`src/rtl/vector_load_unit.sv`:
```
// vector_load_unit
// Gathers VECTOR_SIZE elements from memory, one read request at a time, into
// an element buffer and then writes the whole buffer to a vector register in
// a single cycle.
//
// Build option: define VLOAD_STRIDE_EN to add the `stride` port and allow
// strided loads. With the macro undefined the port is absent and every load
// is unit-stride.
//
// All outputs are registers. The element buffer drives wd directly, so wd
// always shows the most recently gathered data (all-zero after reset).
module vector_load_unit #(
  parameter int WIDTH        = 16,
  parameter int VECTOR_SIZE  = 16,
  parameter int NUM_VECTORES = 16,
  parameter int ADDR_WIDTH   = 16
) (
  input  logic                            clk,
  input  logic                            rst_n,
  input  logic                            start,
  input  logic [$clog2(NUM_VECTORES)-1:0] vdst,
  input  logic [ADDR_WIDTH-1:0]           base_addr,
`ifdef VLOAD_STRIDE_EN
  input  logic [ADDR_WIDTH-1:0]           stride,
`endif
  output logic                            busy,
  output logic                            done,
  output logic                            mem_req,
  output logic [ADDR_WIDTH-1:0]           mem_addr,
  input  logic                            mem_ack,
  input  logic [WIDTH-1:0]                mem_rdata,
  output logic                            we3,
  output logic [$clog2(NUM_VECTORES)-1:0] v3,
  output logic [WIDTH-1:0]                wd [VECTOR_SIZE-1:0]
);

  localparam int VW    = $clog2(NUM_VECTORES);
  localparam int IDX_W = (VECTOR_SIZE > 1) ? $clog2(VECTOR_SIZE) : 1;
  localparam logic [IDX_W-1:0] LAST_IDX = IDX_W'(VECTOR_SIZE - 1);
  localparam logic [IDX_W-1:0] IDX_ONE  = {{(IDX_W-1){1'b0}}, 1'b1};

  typedef enum logic [1:0] {
    IDLE  = 2'd0,
    FETCH = 2'd1,
    WRITE = 2'd2
  } state_t;

  state_t                state;
  logic [IDX_W-1:0]      idx;
  logic [VW-1:0]         vdst_q;
  logic [ADDR_WIDTH-1:0] step;

  // The base address is not kept separately: mem_addr itself is the running
  // address base + idx*step, advanced by one step per accepted beat. Modular
  // addition in ADDR_WIDTH bits gives the required wrap-around for free.
`ifdef VLOAD_STRIDE_EN
  logic [ADDR_WIDTH-1:0] stride_q;
  assign step = stride_q;
`else
  assign step = {{(ADDR_WIDTH-1){1'b0}}, 1'b1};
`endif

  // Load sequencer: latches the request, walks the element addresses,
  // captures read data into the buffer and issues the register-file write.
  always_ff @(posedge clk or negedge rst_n) begin
    if (!rst_n) begin
      state    <= IDLE;
      idx      <= {IDX_W{1'b0}};
      vdst_q   <= {VW{1'b0}};
`ifdef VLOAD_STRIDE_EN
      stride_q <= {ADDR_WIDTH{1'b0}};
`endif
      busy     <= 1'b0;
      done     <= 1'b0;
      mem_req  <= 1'b0;
      mem_addr <= {ADDR_WIDTH{1'b0}};
      we3      <= 1'b0;
      v3       <= {VW{1'b0}};
      for (int i = 0; i < VECTOR_SIZE; i++) begin
        wd[i] <= {WIDTH{1'b0}};
      end
    end else begin
      case (state)
        IDLE: begin
          done <= 1'b0;
          we3  <= 1'b0;
          if (start) begin
            // Latch the request; start is not looked at again until IDLE.
            state    <= FETCH;
            vdst_q   <= vdst;
`ifdef VLOAD_STRIDE_EN
            stride_q <= stride;
`endif
            idx      <= {IDX_W{1'b0}};
            busy     <= 1'b1;
            mem_req  <= 1'b1;
            mem_addr <= base_addr;
          end else begin
            busy    <= 1'b0;
            mem_req <= 1'b0;
          end
        end

        FETCH: begin
          // Request and address hold steady until the memory acknowledges.
          if (mem_ack) begin
            wd[idx] <= mem_rdata;
            if (idx == LAST_IDX) begin
              // Last element captured: present the write next cycle.
              state   <= WRITE;
              mem_req <= 1'b0;
              v3      <= vdst_q;
              done    <= 1'b1;
              // Register 0 is hardwired to zero, so suppress the write
              // but still report completion.
              we3     <= (vdst_q != {VW{1'b0}});
            end else begin
              idx      <= idx + IDX_ONE;
              mem_addr <= mem_addr + step;
            end
          end else begin
            mem_req <= 1'b1;
          end
        end

        WRITE: begin
          // Single write cycle, then back to IDLE ready for a new start.
          state   <= IDLE;
          busy    <= 1'b0;
          done    <= 1'b0;
          we3     <= 1'b0;
          mem_req <= 1'b0;
        end

        default: begin
          // Unreachable encoding: recover to a quiet IDLE.
          state   <= IDLE;
          idx     <= {IDX_W{1'b0}};
          busy    <= 1'b0;
          done    <= 1'b0;
          we3     <= 1'b0;
          mem_req <= 1'b0;
        end
      endcase
    end
  end

endmodule

```
`config.mk`:
```
export PLATFORM = asap7
export DESIGN_NAME = vector_load_unit
export DESIGN_NICKNAME = d
export VERILOG_FILES = /design/src/rtl/vector_load_unit.sv
export SDC_FILE = /design/constraint.sdc
export NUM_CORES = 1
export LEC_CHECK = 0
export BUFFER_PORTS_ARGS = -buffer_cell BUFx2_ASAP7_75t_R
export CORE_MARGIN = 0.5
export CORE_UTILIZATION = 40
export CORNER = WC
export DETAILED_ROUTE_END_ITERATION = 7
export HOLD_SLACK_MARGIN = 12.0
export PLACE_DENSITY = 0.64
export SYNTH_ARGS = -nofsm -noshare
export SYNTH_HDL_FRONTEND = slang
export SYNTH_SLANG_ARGS = --single-unit
```
`constraint.sdc`:
```
# times in ps, capacitances in fF
create_clock -name clk -period 430 [get_ports clk]
set_input_delay 43 -clock clk [delete_from_list [all_inputs] [get_ports clk]]
set_output_delay 43 -clock clk [all_outputs]
set_load 1 [all_outputs]
```
==> results of run 1 <==
path summary, 6_finish.rpt:
kind / cells past startpoint / to / start / slack, ps
min: 4 / wd[139] / rst_n / 11
min in group clk: 4 / mem_addr[0] / base_addr[0] / 20
min reg2reg: 1 / we3 / we3 / 86
max: 6 / wd[239] / idx[0] / 10
max reg2reg: 6 / wd[239] / idx[0] / 10
max in group asynchronous: 4 / wd[228] / rst_n / 350
cells in the final DEF, fill, tap and decap left out, drive strengths merged, types with 4 or more instances in the layout:
master / synthesis / layout
INV: 291 / 294
OR5: 5 / 5
AOI21: 6 / 6
AO22: 5 / 5
AO21: 246 / 246
AND5: 4 / 4
OR4: 6 / 6
OR3: 10 / 10
NOR2: 212 / 212
OAI22: 7 / 7
TIEHI: 1 / 290
OR2: 6 / 6
OA21: 45 / 45
AND3: 32 / 32
AND2: 22 / 22
BUF: 81 / 498
DFFASRHQN: 290 / 290
NAND2: 43 / 43
registers in the layout, indices dropped and copies added (netlist names):
register,count
wd,256
state,2
vdst_q,4
mem_req,1
busy,1
mem_addr,16
v3,4
done,1
we3,1
idx,4
worst register-to-register path: stages (launching register included):
cell and delay, ps:
DFFASRHQNx1 108, INVx2 27, OR5x1 81, OR3x2 71, BUFx3 46, NAND2x1 20, OA21x2 34
synth_stat cells:
master	number
AO211x2	1
DFFASRHQNx1	290
AO32x1	3
AOI211x1	1
XNOR2x2	1
OAI22x1	7
AND2x2	22
OA22x2	3
OR3x1	10
AND3x1	31
TIEHIx1	1
OR5x2	1
AO21x1	246
OAI21x1	2
BUFx4f	1
AND3x2	1
OA211x2	1
NAND2x1	43
INVx3	1
BUFx2	72
NOR2x1	212
INVx1	289
AO22x1	4
AND4x1	1
OR5x1	4
BUFx3	4
AOI21x1	6
AOI22x1	2
OA21x2	45
NAND3x1	1
BUFx6f	4
OR2x4	1
OR4x2	3
INVx4	1
OR2x2	5
AO22x2	1
OR4x1	3
AND5x1	4
area by class of cell:
cell class	count	area (sq um)	area share, %
sequential	290	110	44.7
multi-input combinational	665	61.9	25.2
timing repair buffer	469	36.6	14.9
inverter	291	12.9	5.24
tie	290	12.7	5.15
clock buffer	29	7.16	2.91
tap	160	4.67	1.90
clock inverter	3	0.248	0.101
cell families (layout without fill, tap and decap cells):
kind of cell	count (synthesis)	in the layout	share of synthesized area, %
other cells	1	290	0.0230
flops	290	290	57.8
buf+inv	372	792	10.1
compound gates	322	322	16.0
xor+xnor	1	1	0.0844
simple gates	342	342	16.0
power by group through the flow:
| stage | Sequential (mW) | Clock (mW) | Combinational [mW] |
|---|---|---|---|
| floorplan | 1.28 | 0 | 0.826 |
| global placement | 1.31 | 0 | 1.28 |
| detailed placement | 1.31 | 0 | 1.29 |
| CTS | 1.30 | 0.493 | 1.31 |
| global route | 1.32 | 0.512 | 1.39 |
| finish | 1.30 | 0.486 | 1.31 |
metrics by stage:
step	TNS (ps)	instance area (sq um)	instances	power [mW]
finish	0	246	2197	3.10
global route	-56.2	246	2197	3.22
detailed placement	0	232	2091	2.60
floorplan	-159	204	1617	2.11
CTS	-18.1	245	2194	3.10
global placement	0	232	2091	2.59
routing by layer:
metal | share of wire, % | GRT usage [%] | vias to the layer above
M3 | 47 | 21.4 | 996
M6 | 0 | 0 | 0
M2 | 39 | 28.1 | 7818
M1 | - | - | 5157
M7 | 0 | 0 | -
M4 | 11 | 2.39 | 200
M5 | 3.5 | 2.24 | 0
what timing repair did:
item | in CTS | in global routing
pin swaps | 0 | 2
gates cloned | 1 | 1
hold buffers | 69 | 0
setup buffers | 1 | 2
hold endpoints to repair | 284 | 0
setup endpoints to repair | 33 | 184
==> flow_metrics.env, run 1 <==
export IMPL_yosys_warnings=1
export IMPL_place_hpwl_mm=3.35
export IMPL_crit_path_max_incr_delay_ps=108
export IMPL_synth_seq_area_share_pct=57.8
export IMPL_status="completed"
export IMPL_place_congestion=0.561
export IMPL_intPower_mw=2.07
export IMPL_hold_worst_slack_ps=10.8
export IMPL_grt_first_pass_wirelength_mm=7.14
export IMPL_worstPathRequired_ps=521
export IMPL_worstSetupPathType="reg -> reg"
export IMPL_syn_to_final_growth_pct=29.5
export IMPL_cts_sinks=290
export IMPL_comb_power_share_pct=42.4
export IMPL_htreeDepth=1
export IMPL_path_buf_inv=2
export IMPL_maxCapViolations=0
export IMPL_dr_wl_m4_um=526
export IMPL_fmax_ghz=2.38
export IMPL_synthCells=1328
export IMPL_core_area_sq_um=469
export IMPL_hp_class="in -> async"
export IMPL_wl_per_cell_um=2.18
export IMPL_maxSlewHeadroom_pct=50.6
export IMPL_vdd_drop_max_mv=6.78
export IMPL_nNetsFinal=2065
export IMPL_final_core_util_pct=52.5
export IMPL_fin_crit_sh_pct=97.6
export IMPL_swShare_pct=33.1
export IMPL_clk_latency_ps=124
export IMPL_syn_area_sq_um=190
export IMPL_powerDensity_nw_per_um2=12600
export IMPL_dieWidth_um=22.8
export IMPL_setup_violations=0
export IMPL_postLayoutSetupSlackWorst_ps=10.2
export IMPL_critPathArrivalTime_ps=511
export IMPL_synthDominantCellAreaShare_pct=57.8
export IMPL_num_antenna_cells=0
export IMPL_drive_gt1_share_pct=29.3
export IMPL_firstDrtPassIters=4
export IMPL_clock_skew_ps=10.8
export IMPL_gr_total_overflow=0
export IMPL_crit_path_end_kind="flop"
export IMPL_pwr_share_seq_pct=41.9
export IMPL_cp_max_fo=8
export IMPL_synth_seq_cells=290
export IMPL_cts_made_buffers=18
export IMPL_design_die_area_sq_um=520
export IMPL_yosysTopAreaCell="DFFASRHQNx1"
export IMPL_cts_tree="built"
export IMPL_nFillCells=2464
export IMPL_ant_nets=0
export IMPL_p_clk_share_pct=15.7
export IMPL_routed_via_density=6.45
export IMPL_m2Wirelength_mm=1.86
export IMPL_path_cells="INVx2 -> OR5x1 -> OR3x2 -> BUFx3 -> NAND2x1 -> OA21x2"
export IMPL_cts_root_buf="BUFx8"
export IMPL_wl_mm=4.79
export IMPL_slowest_stage="DFFASRHQNx1"
export IMPL_clock_path_buffers=3
export IMPL_drc=0
export IMPL_cp_start_kind="flop"
export IMPL_grt_max_degree=66
export IMPL_dr_wl_m3_mm=2.23
export IMPL_final_min_clock_period_ps=420
export IMPL_clk_pin_slew_ps=23
export IMPL_synth_cell_type_count=38
export IMPL_final_hold_viol_count=0
export IMPL_place_ws_ps=0.405
export IMPL_grt_pass1_vias=12701
export IMPL_fp_row_count=80
export IMPL_cpLargestDelayFamily="simple AND/OR/NAND/NOR gates"
export IMPL_numPortBuffers=319
export IMPL_fp_dieH_um=22.8
export IMPL_syn_avg_cell_area_sq_um=0.143
export IMPL_synth_area_leaders="DFFASRHQNx1, AO21x1, NOR2x1, INVx1, BUFx2"
export IMPL_io_pins=320
export IMPL_tightest_slew_ps=158
export IMPL_dr_total_vias=14171
export IMPL_grtUsageTotal_pct=11.0
export IMPL_p_leak_nw=2300
export IMPL_p_switching_mw=1.03
export IMPL_final_max_slew_violation_count=0
export IMPL_start_util_pct=40.5
export IMPL_drt_iter0_markers=449
export IMPL_rsz0062_at_grt="yes"
Power figures use the tool's default switching activity.
==> inputs of run 2 (changes only) <==
Settings changed: ABC_AREA from default to 1.
==> flow_metrics.env, run 2 <==
export IMPL_final_common_cell="BUFx2"
export IMPL_largest_register_ffs=256
export IMPL_gr_total_overflow=0
export IMPL_grtUsageTotal_pct=10.8
export IMPL_gr_usage_m4_pct=3.37
export IMPL_p_switching_mw=1.03
export IMPL_start_util_pct=40.6
export IMPL_crit_path_end_kind="flop"
export IMPL_register_area_sq_um=110
export IMPL_path_cells="BUFx2 -> NOR2x2 -> NAND3x2 -> NAND2x2 -> BUFx3 -> AND2x2 -> AO21x1"
export IMPL_syn_area_sq_um=201
export IMPL_synthFlopType="DFFASRHQNx1"
export IMPL_firstDrtPassIters=4
export IMPL_grt_use_m2_pct=26.2
export IMPL_routed_via_density=6.33
export IMPL_yosys_warnings=1
export IMPL_ys_async_sr_fraction_pct=100
export IMPL_comb_power_share_pct=45.6
export IMPL_regMostFlops="wd"
export IMPL_io_pins=320
export IMPL_core_area_sq_um=495
export IMPL_pwr_share_seq_pct=37.9
export IMPL_clock_path_buffers=3
export IMPL_grt_max_degree=65
export IMPL_htreeDepth=1
export IMPL_slowest_stage="DFFASRHQNx1"
export IMPL_ant_nets=0
export IMPL_nFillCells=2620
export IMPL_final_min_clock_period_ps=418
export IMPL_synthDominantCellAreaShare_pct=54.7
export IMPL_clock_skew_ps=11.2
export IMPL_numPortBuffers=319
export IMPL_hp_class="in -> async"
export IMPL_dieWidth_um=23.4
export IMPL_drc=0
export IMPL_final_cell_mix="BUFx2, INVx1, DFFASRHQNx1, TIEHIx1, NAND2x1"
export IMPL_final_max_slew_violation_count=0
export IMPL_reg_largest_list="wd (256), mem_addr (16)"
export IMPL_clk_pin_slew_ps=26
export IMPL_worstSetupPathType="reg -> reg"
export IMPL_drive_gt1_share_pct=28.7
export IMPL_critPathArrivalTime_ps=506
export IMPL_place_hpwl_mm=3.44
export IMPL_setup_violations=0
export IMPL_dp_cells=2147
export IMPL_design_die_area_sq_um=548
export IMPL_cts_tree="built"
export IMPL_maxCapViolations=0
export IMPL_powerDensity_nw_per_um2=11200
export IMPL_tightest_slew_ps=214
export IMPL_synth_seq_cells=290
export IMPL_grt_pass1_vias=13321
export IMPL_final_hold_viol_count=0
export IMPL_p_leak_nw=2510
export IMPL_synthCells=1391
export IMPL_synthTopCellsByCount="INVx1, DFFASRHQNx1, NAND2x1"
export IMPL_nNetsFinal=2160
export IMPL_path_buf_inv=2
export IMPL_clk_latency_ps=125
export IMPL_cpLargestDelayFamily="simple AND/OR/NAND/NOR gates"
export IMPL_intPower_mw=1.85
export IMPL_synth_cell_type_count=31
export IMPL_place_ws_ps=4.77
export IMPL_crit_path_max_incr_delay_ps=105
export IMPL_dr_total_vias=14507
export IMPL_synth_area_leaders="DFFASRHQNx1, OAI21x1, NAND2x1, NOR2x1, INVx1"
export IMPL_fmax_ghz=2.39
export IMPL_grt_first_pass_wirelength_mm=7.51
export IMPL_drt_iter0_markers=290
export IMPL_grt_busiest_layer="M2"
export IMPL_grt_use_m3_pct=21.7
export IMPL_cts_made_buffers=18
export IMPL_status="completed"
export IMPL_postLayoutSetupSlackWorst_ps=12.3
export IMPL_vdd_drop_max_mv=5.16
export IMPL_yosysTopAreaCell="DFFASRHQNx1"
export IMPL_rsz0062_at_grt="yes"
export IMPL_synth_seq_area_share_pct=54.7
export IMPL_swShare_pct=35.8
export IMPL_p_clk_share_pct=16.5
export IMPL_wl_mm=4.91
export IMPL_maxSlewHeadroom_pct=33.2
export IMPL_wl_per_cell_um=2.14
export IMPL_syn_avg_cell_area_sq_um=0.145
export IMPL_syn_to_final_growth_pct=28.0
export IMPL_fp_dieH_um=23.4
export IMPL_multi_input_area_sq_um=69.8
export IMPL_cts_root_buf="BUFx8"
export IMPL_cp_max_fo=8
export IMPL_num_antenna_cells=0
export IMPL_cts_sinks=290
export IMPL_yosysMostFrequentCell="INVx1"
export IMPL_cp_start_kind="flop"
export IMPL_fp_row_count=82
export IMPL_place_congestion=0.558
export IMPL_fin_crit_sh_pct=97.1
export IMPL_instances_no_fill=2292
export IMPL_worstPathRequired_ps=518
run 2: cell count changes after synthesis, sizes merged, moves of 7 or more:
cell / previous run / this run
NAND2: 43 / 183
OA21: 45 / 8
NAND3: 1 / 10
AND2: 22 / 11
NOR2: 212 / 163
OAI21: 2 / 154
INV: 291 / 318
AO21: 246 / 150
OAI22: 7 / 0
AND3: 32 / 4
run 2: final cells by class:
class | instances | share of cell area [%]
clock buffer | 27 | 2.66
clock inverter | 1 | 0.125
inverter | 318 | 5.56
multi-input combinational | 707 | 27.1
sequential | 290 | 42.7
tap | 164 | 1.86
tie | 290 | 4.93
timing repair buffer | 495 | 15.0
run 2: path summary, 6_finish.rpt:
kind                       depth (start not counted)          end   startpoint  slack (ps)
min in group clk                                   5    vdst_q[1]      vdst[1]          22
max reg2reg                                        7  mem_addr[2]       idx[2]          12
min reg2reg                                        1  mem_addr[3]  mem_addr[3]          96
max                                                7  mem_addr[2]       idx[2]          12
max in group asynchronous                          4       wd[87]        rst_n         346
min                                                4      wd[153]        rst_n           9
run 2: kinds of logic (layout without fill, tap and decap cells):
kind of cell,count (synthesis),after routing,synth area share [%]
xor+xnor,2,2,0.160
flops,290,290,54.7
compound gates,325,325,16.8
simple gates,380,380,17.8
buf+inv,393,841,10.6
other cells,1,290,0.0218
run 2: metrics by stage:
step	TNS (ps)	cell area, sq um	hold slack [ps]	util [%]	total power, mW
6_report	0	257	8.84	52.0	2.88
5_1_grt	-2.77	257	12.9	52.0	3.00
4_1_cts	0	256	13.0	51.8	2.89
3_5_place_dp	0	241	73.9	48.7	2.39
3_3_place_gp	0	241	75.5	48.7	2.38
2_1_floorplan	0	214	14.8	-	1.95
run 2: what timing repair did:
| action | 4_1_cts | 5_1_grt |
|---|---|---|
| setup buffers | 2 | 10 |
| hold endpoints to repair | 103 | 0 |
| pin swaps | 0 | 4 |
| endpoints found under the setup margin | 17 | 68 |
| hold buffers | 105 | 0 |
run 2: power by group through the flow:
stage	Sequential [mW]	Clock [mW]	Combinational [mW]
2_1_floorplan	1.10	0	0.856
3_3_place_gp	1.11	0	1.28
5_1_grt	1.11	0.500	1.40
4_1_cts	1.10	0.481	1.32
3_5_place_dp	1.11	0	1.29
6_report	1.09	0.475	1.32
run 2: metal layers:
layer	routed length, um	share of wire (%)
M2	1880	38
M3	2360	48
M4	531	11
M5	137	2.8
M6	1	0.020
M7	0	0
run 2: worst reg2reg max path: stages, from the launching register on:
cell and delay (ps):
DFFASRHQNx1 105, BUFx2 54, NOR2x2 45, NAND3x2 36, NAND2x2 33, BUFx3 48
AND2x2 38, AO21x1 22
==> inputs of run 3 (changes only) <==
Settings changed: CORE_MARGIN 0.5 to default, CTS_BUF_LIST from default to BUFx4_ASAP7_75t_R BUFx8_ASAP7_75t_R, HOLD_SLACK_MARGIN 12.0 to 5.0.
==> flow_metrics.env, run 3 (synthesis results as in run 2) <==
export IMPL_status="completed"
export IMPL_postLayoutSetupSlackWorst_ps=13.2
export IMPL_final_hold_viol_count=0
export IMPL_drt_iter0_markers=273
export IMPL_powerDensity_nw_per_um2=11400
export IMPL_cts_sinks=290
export IMPL_hold_worst_slack_ps=11.3
export IMPL_design_die_area_sq_um=596
export IMPL_holdPathEnd="mem_addr[14]"
export IMPL_grt_first_pass_wirelength_mm=7.54
export IMPL_fin_crit_sh_pct=96.9
export IMPL_critPathArrivalTime_ps=495
export IMPL_setup_violations=0
export IMPL_numPortBuffers=319
export IMPL_m2Wirelength_mm=1.90
export IMPL_syn_to_final_growth_pct=28.2
export IMPL_htreeDepth=2
export IMPL_clock_skew_ps=8.66
export IMPL_final_common_cell="BUFx2"
export IMPL_ant_nets=0
export IMPL_final_min_clock_period_ps=417
export IMPL_num_antenna_cells=0
export IMPL_grt_pass1_vias=13227
export IMPL_r2r_end="wd[104]"
export IMPL_hp_class="in -> reg"
export IMPL_nNetsFinal=2160
export IMPL_rsz0062_at_grt="no"
export IMPL_wl_mm=5.07
export IMPL_drive_gt1_share_pct=29.1
export IMPL_clk_latency_ps=118
export IMPL_clk_pin_slew_ps=21
export IMPL_crit_path_end_kind="flop"
export IMPL_core_area_sq_um=495
export IMPL_tightest_slew_ps=216
export IMPL_finalSetupTns_ps=0
export IMPL_firstDrtPassIters=4
export IMPL_whs_path_depth=5
export IMPL_dieWidth_um=24.4
export IMPL_fp_dieH_um=24.4
export IMPL_place_ws_ps=10.4
export IMPL_cp_start_kind="flop"
export IMPL_final_cell_mix="BUFx2, INVx1, DFFASRHQNx1, TIEHIx1, NAND2x1"
export IMPL_maxSlewHeadroom_pct=32.6
export IMPL_place_hpwl_mm=3.61
export IMPL_p_leak_nw=2510
export IMPL_dr_total_vias=14571
export IMPL_grt_max_degree=56
export IMPL_place_congestion=0.569
export IMPL_largest_register_ffs=256
export IMPL_reg_largest_list="wd (256), mem_addr (16)"
export IMPL_r2r_cells=6
export IMPL_worstPathRequired_ps=509
export IMPL_fmax_ghz=2.40
export IMPL_dp_cells=2150
export IMPL_drc=0
export IMPL_worstReg2RegStart="idx[3]"
export IMPL_reg2reg_slack_ps=13
export IMPL_cts_made_buffers=38
export IMPL_worstSetupPathType="reg -> reg"
export IMPL_hp_start="base_addr[14]"
export IMPL_routed_via_density=6.32
export IMPL_cts_tree="built"
export IMPL_cts_root_buf="BUFx8"
export IMPL_wl_per_cell_um=2.20
export IMPL_final_max_slew_violation_count=0
export IMPL_dr_wl_m4_um=605
export IMPL_cp_max_fo=12
export IMPL_instances_no_fill=2307
export IMPL_vdd_drop_max_mv=4.69
export IMPL_gr_total_overflow=0
export IMPL_start_util_pct=40.6
export IMPL_grtUsageTotal_pct=10.3
export IMPL_dr_wl_m3_mm=2.34
export IMPL_io_pins=320
export IMPL_fp_row_count=82
export IMPL_clock_path_buffers=3
export IMPL_regMostFlops="wd"
export IMPL_power_mw=2.94
export IMPL_maxCapViolations=0
==> run 3: changes by cell type in the layout (fill, tap and decap cells not counted), moves of 2 or more <==
cell,previous run,this run
BUFx16f,16,0
BUFx2,457,432
BUFx10,2,0
BUFx4,0,19
INVx3,1,3
BUFx3,8,11
BUFx8,11,42
BUFx5,4,6
==> run 3: layer usage <==
layer	track usage, %	vias up	part of all wire, %
M6	0	0	0
M4	4.12	224	12
M3	19.6	911	46
M5	2.85	0	4.4
M1	-	5315	-
M2	24.1	8121	37
M7	0	-	0
==> run 3: worst max path at each step <==
stage | from | cells past startpoint | endpoint | slack, ps
4_1_cts | idx[2] | 7 | wd[27] | 7
2_1_floorplan | state[0] | 8 | wd[209] | 15
3_3_place_gp | idx[2] | 7 | wd[23] | 14
6_report | idx[3] | 6 | wd[104] | 13
3_5_place_dp | idx[2] | 7 | wd[29] | 10
5_1_grt | state[0] | 7 | wd[54] | 0.7
==> run 3: final cells by class <==
class                   count  area [sq um]
fillers                  2590           237
inverters                 318          14.3
multi-input cells         707          69.8
repair buffers            475          37.0
clock inverters             4         0.292
flip-flops and latches    290           110
well taps                 164          4.78
tie cells                 290          12.7
clock buffers              59          8.94
==> run 3: worst max-delay path: stages (launching register included) <==
cell and delay, ps:
DFFASRHQNx1 128, NAND2x1 51, INVx1 51, NAND2x2 54, BUFx6f 50, NAND2x1 21, OAI21x1 14
==> run 3: metrics by stage <==
stage	area, sq um	util [%]
2_1_floorplan	214	-
3_3_place_gp	241	48.8
3_5_place_dp	241	48.8
4_1_cts	256	51.8
5_1_grt	258	52.1
6_report	258	52.1
==> run 3: timing repair <==
| action | 4_1_cts | 5_1_grt |
|---|---|---|
| setup endpoints to repair | 0 | 71 |
| hold endpoints to repair | 87 | 13 |
| hold buffers | 77 | 13 |
| setup buffers | 0 | 4 |
==> run 3: power by group <==
group	leakage (nW)	switching (mW)	internal (mW)
sequential	643	0.101	0.991
clock	168	0.222	0.309
combinational	1700	0.719	0.596
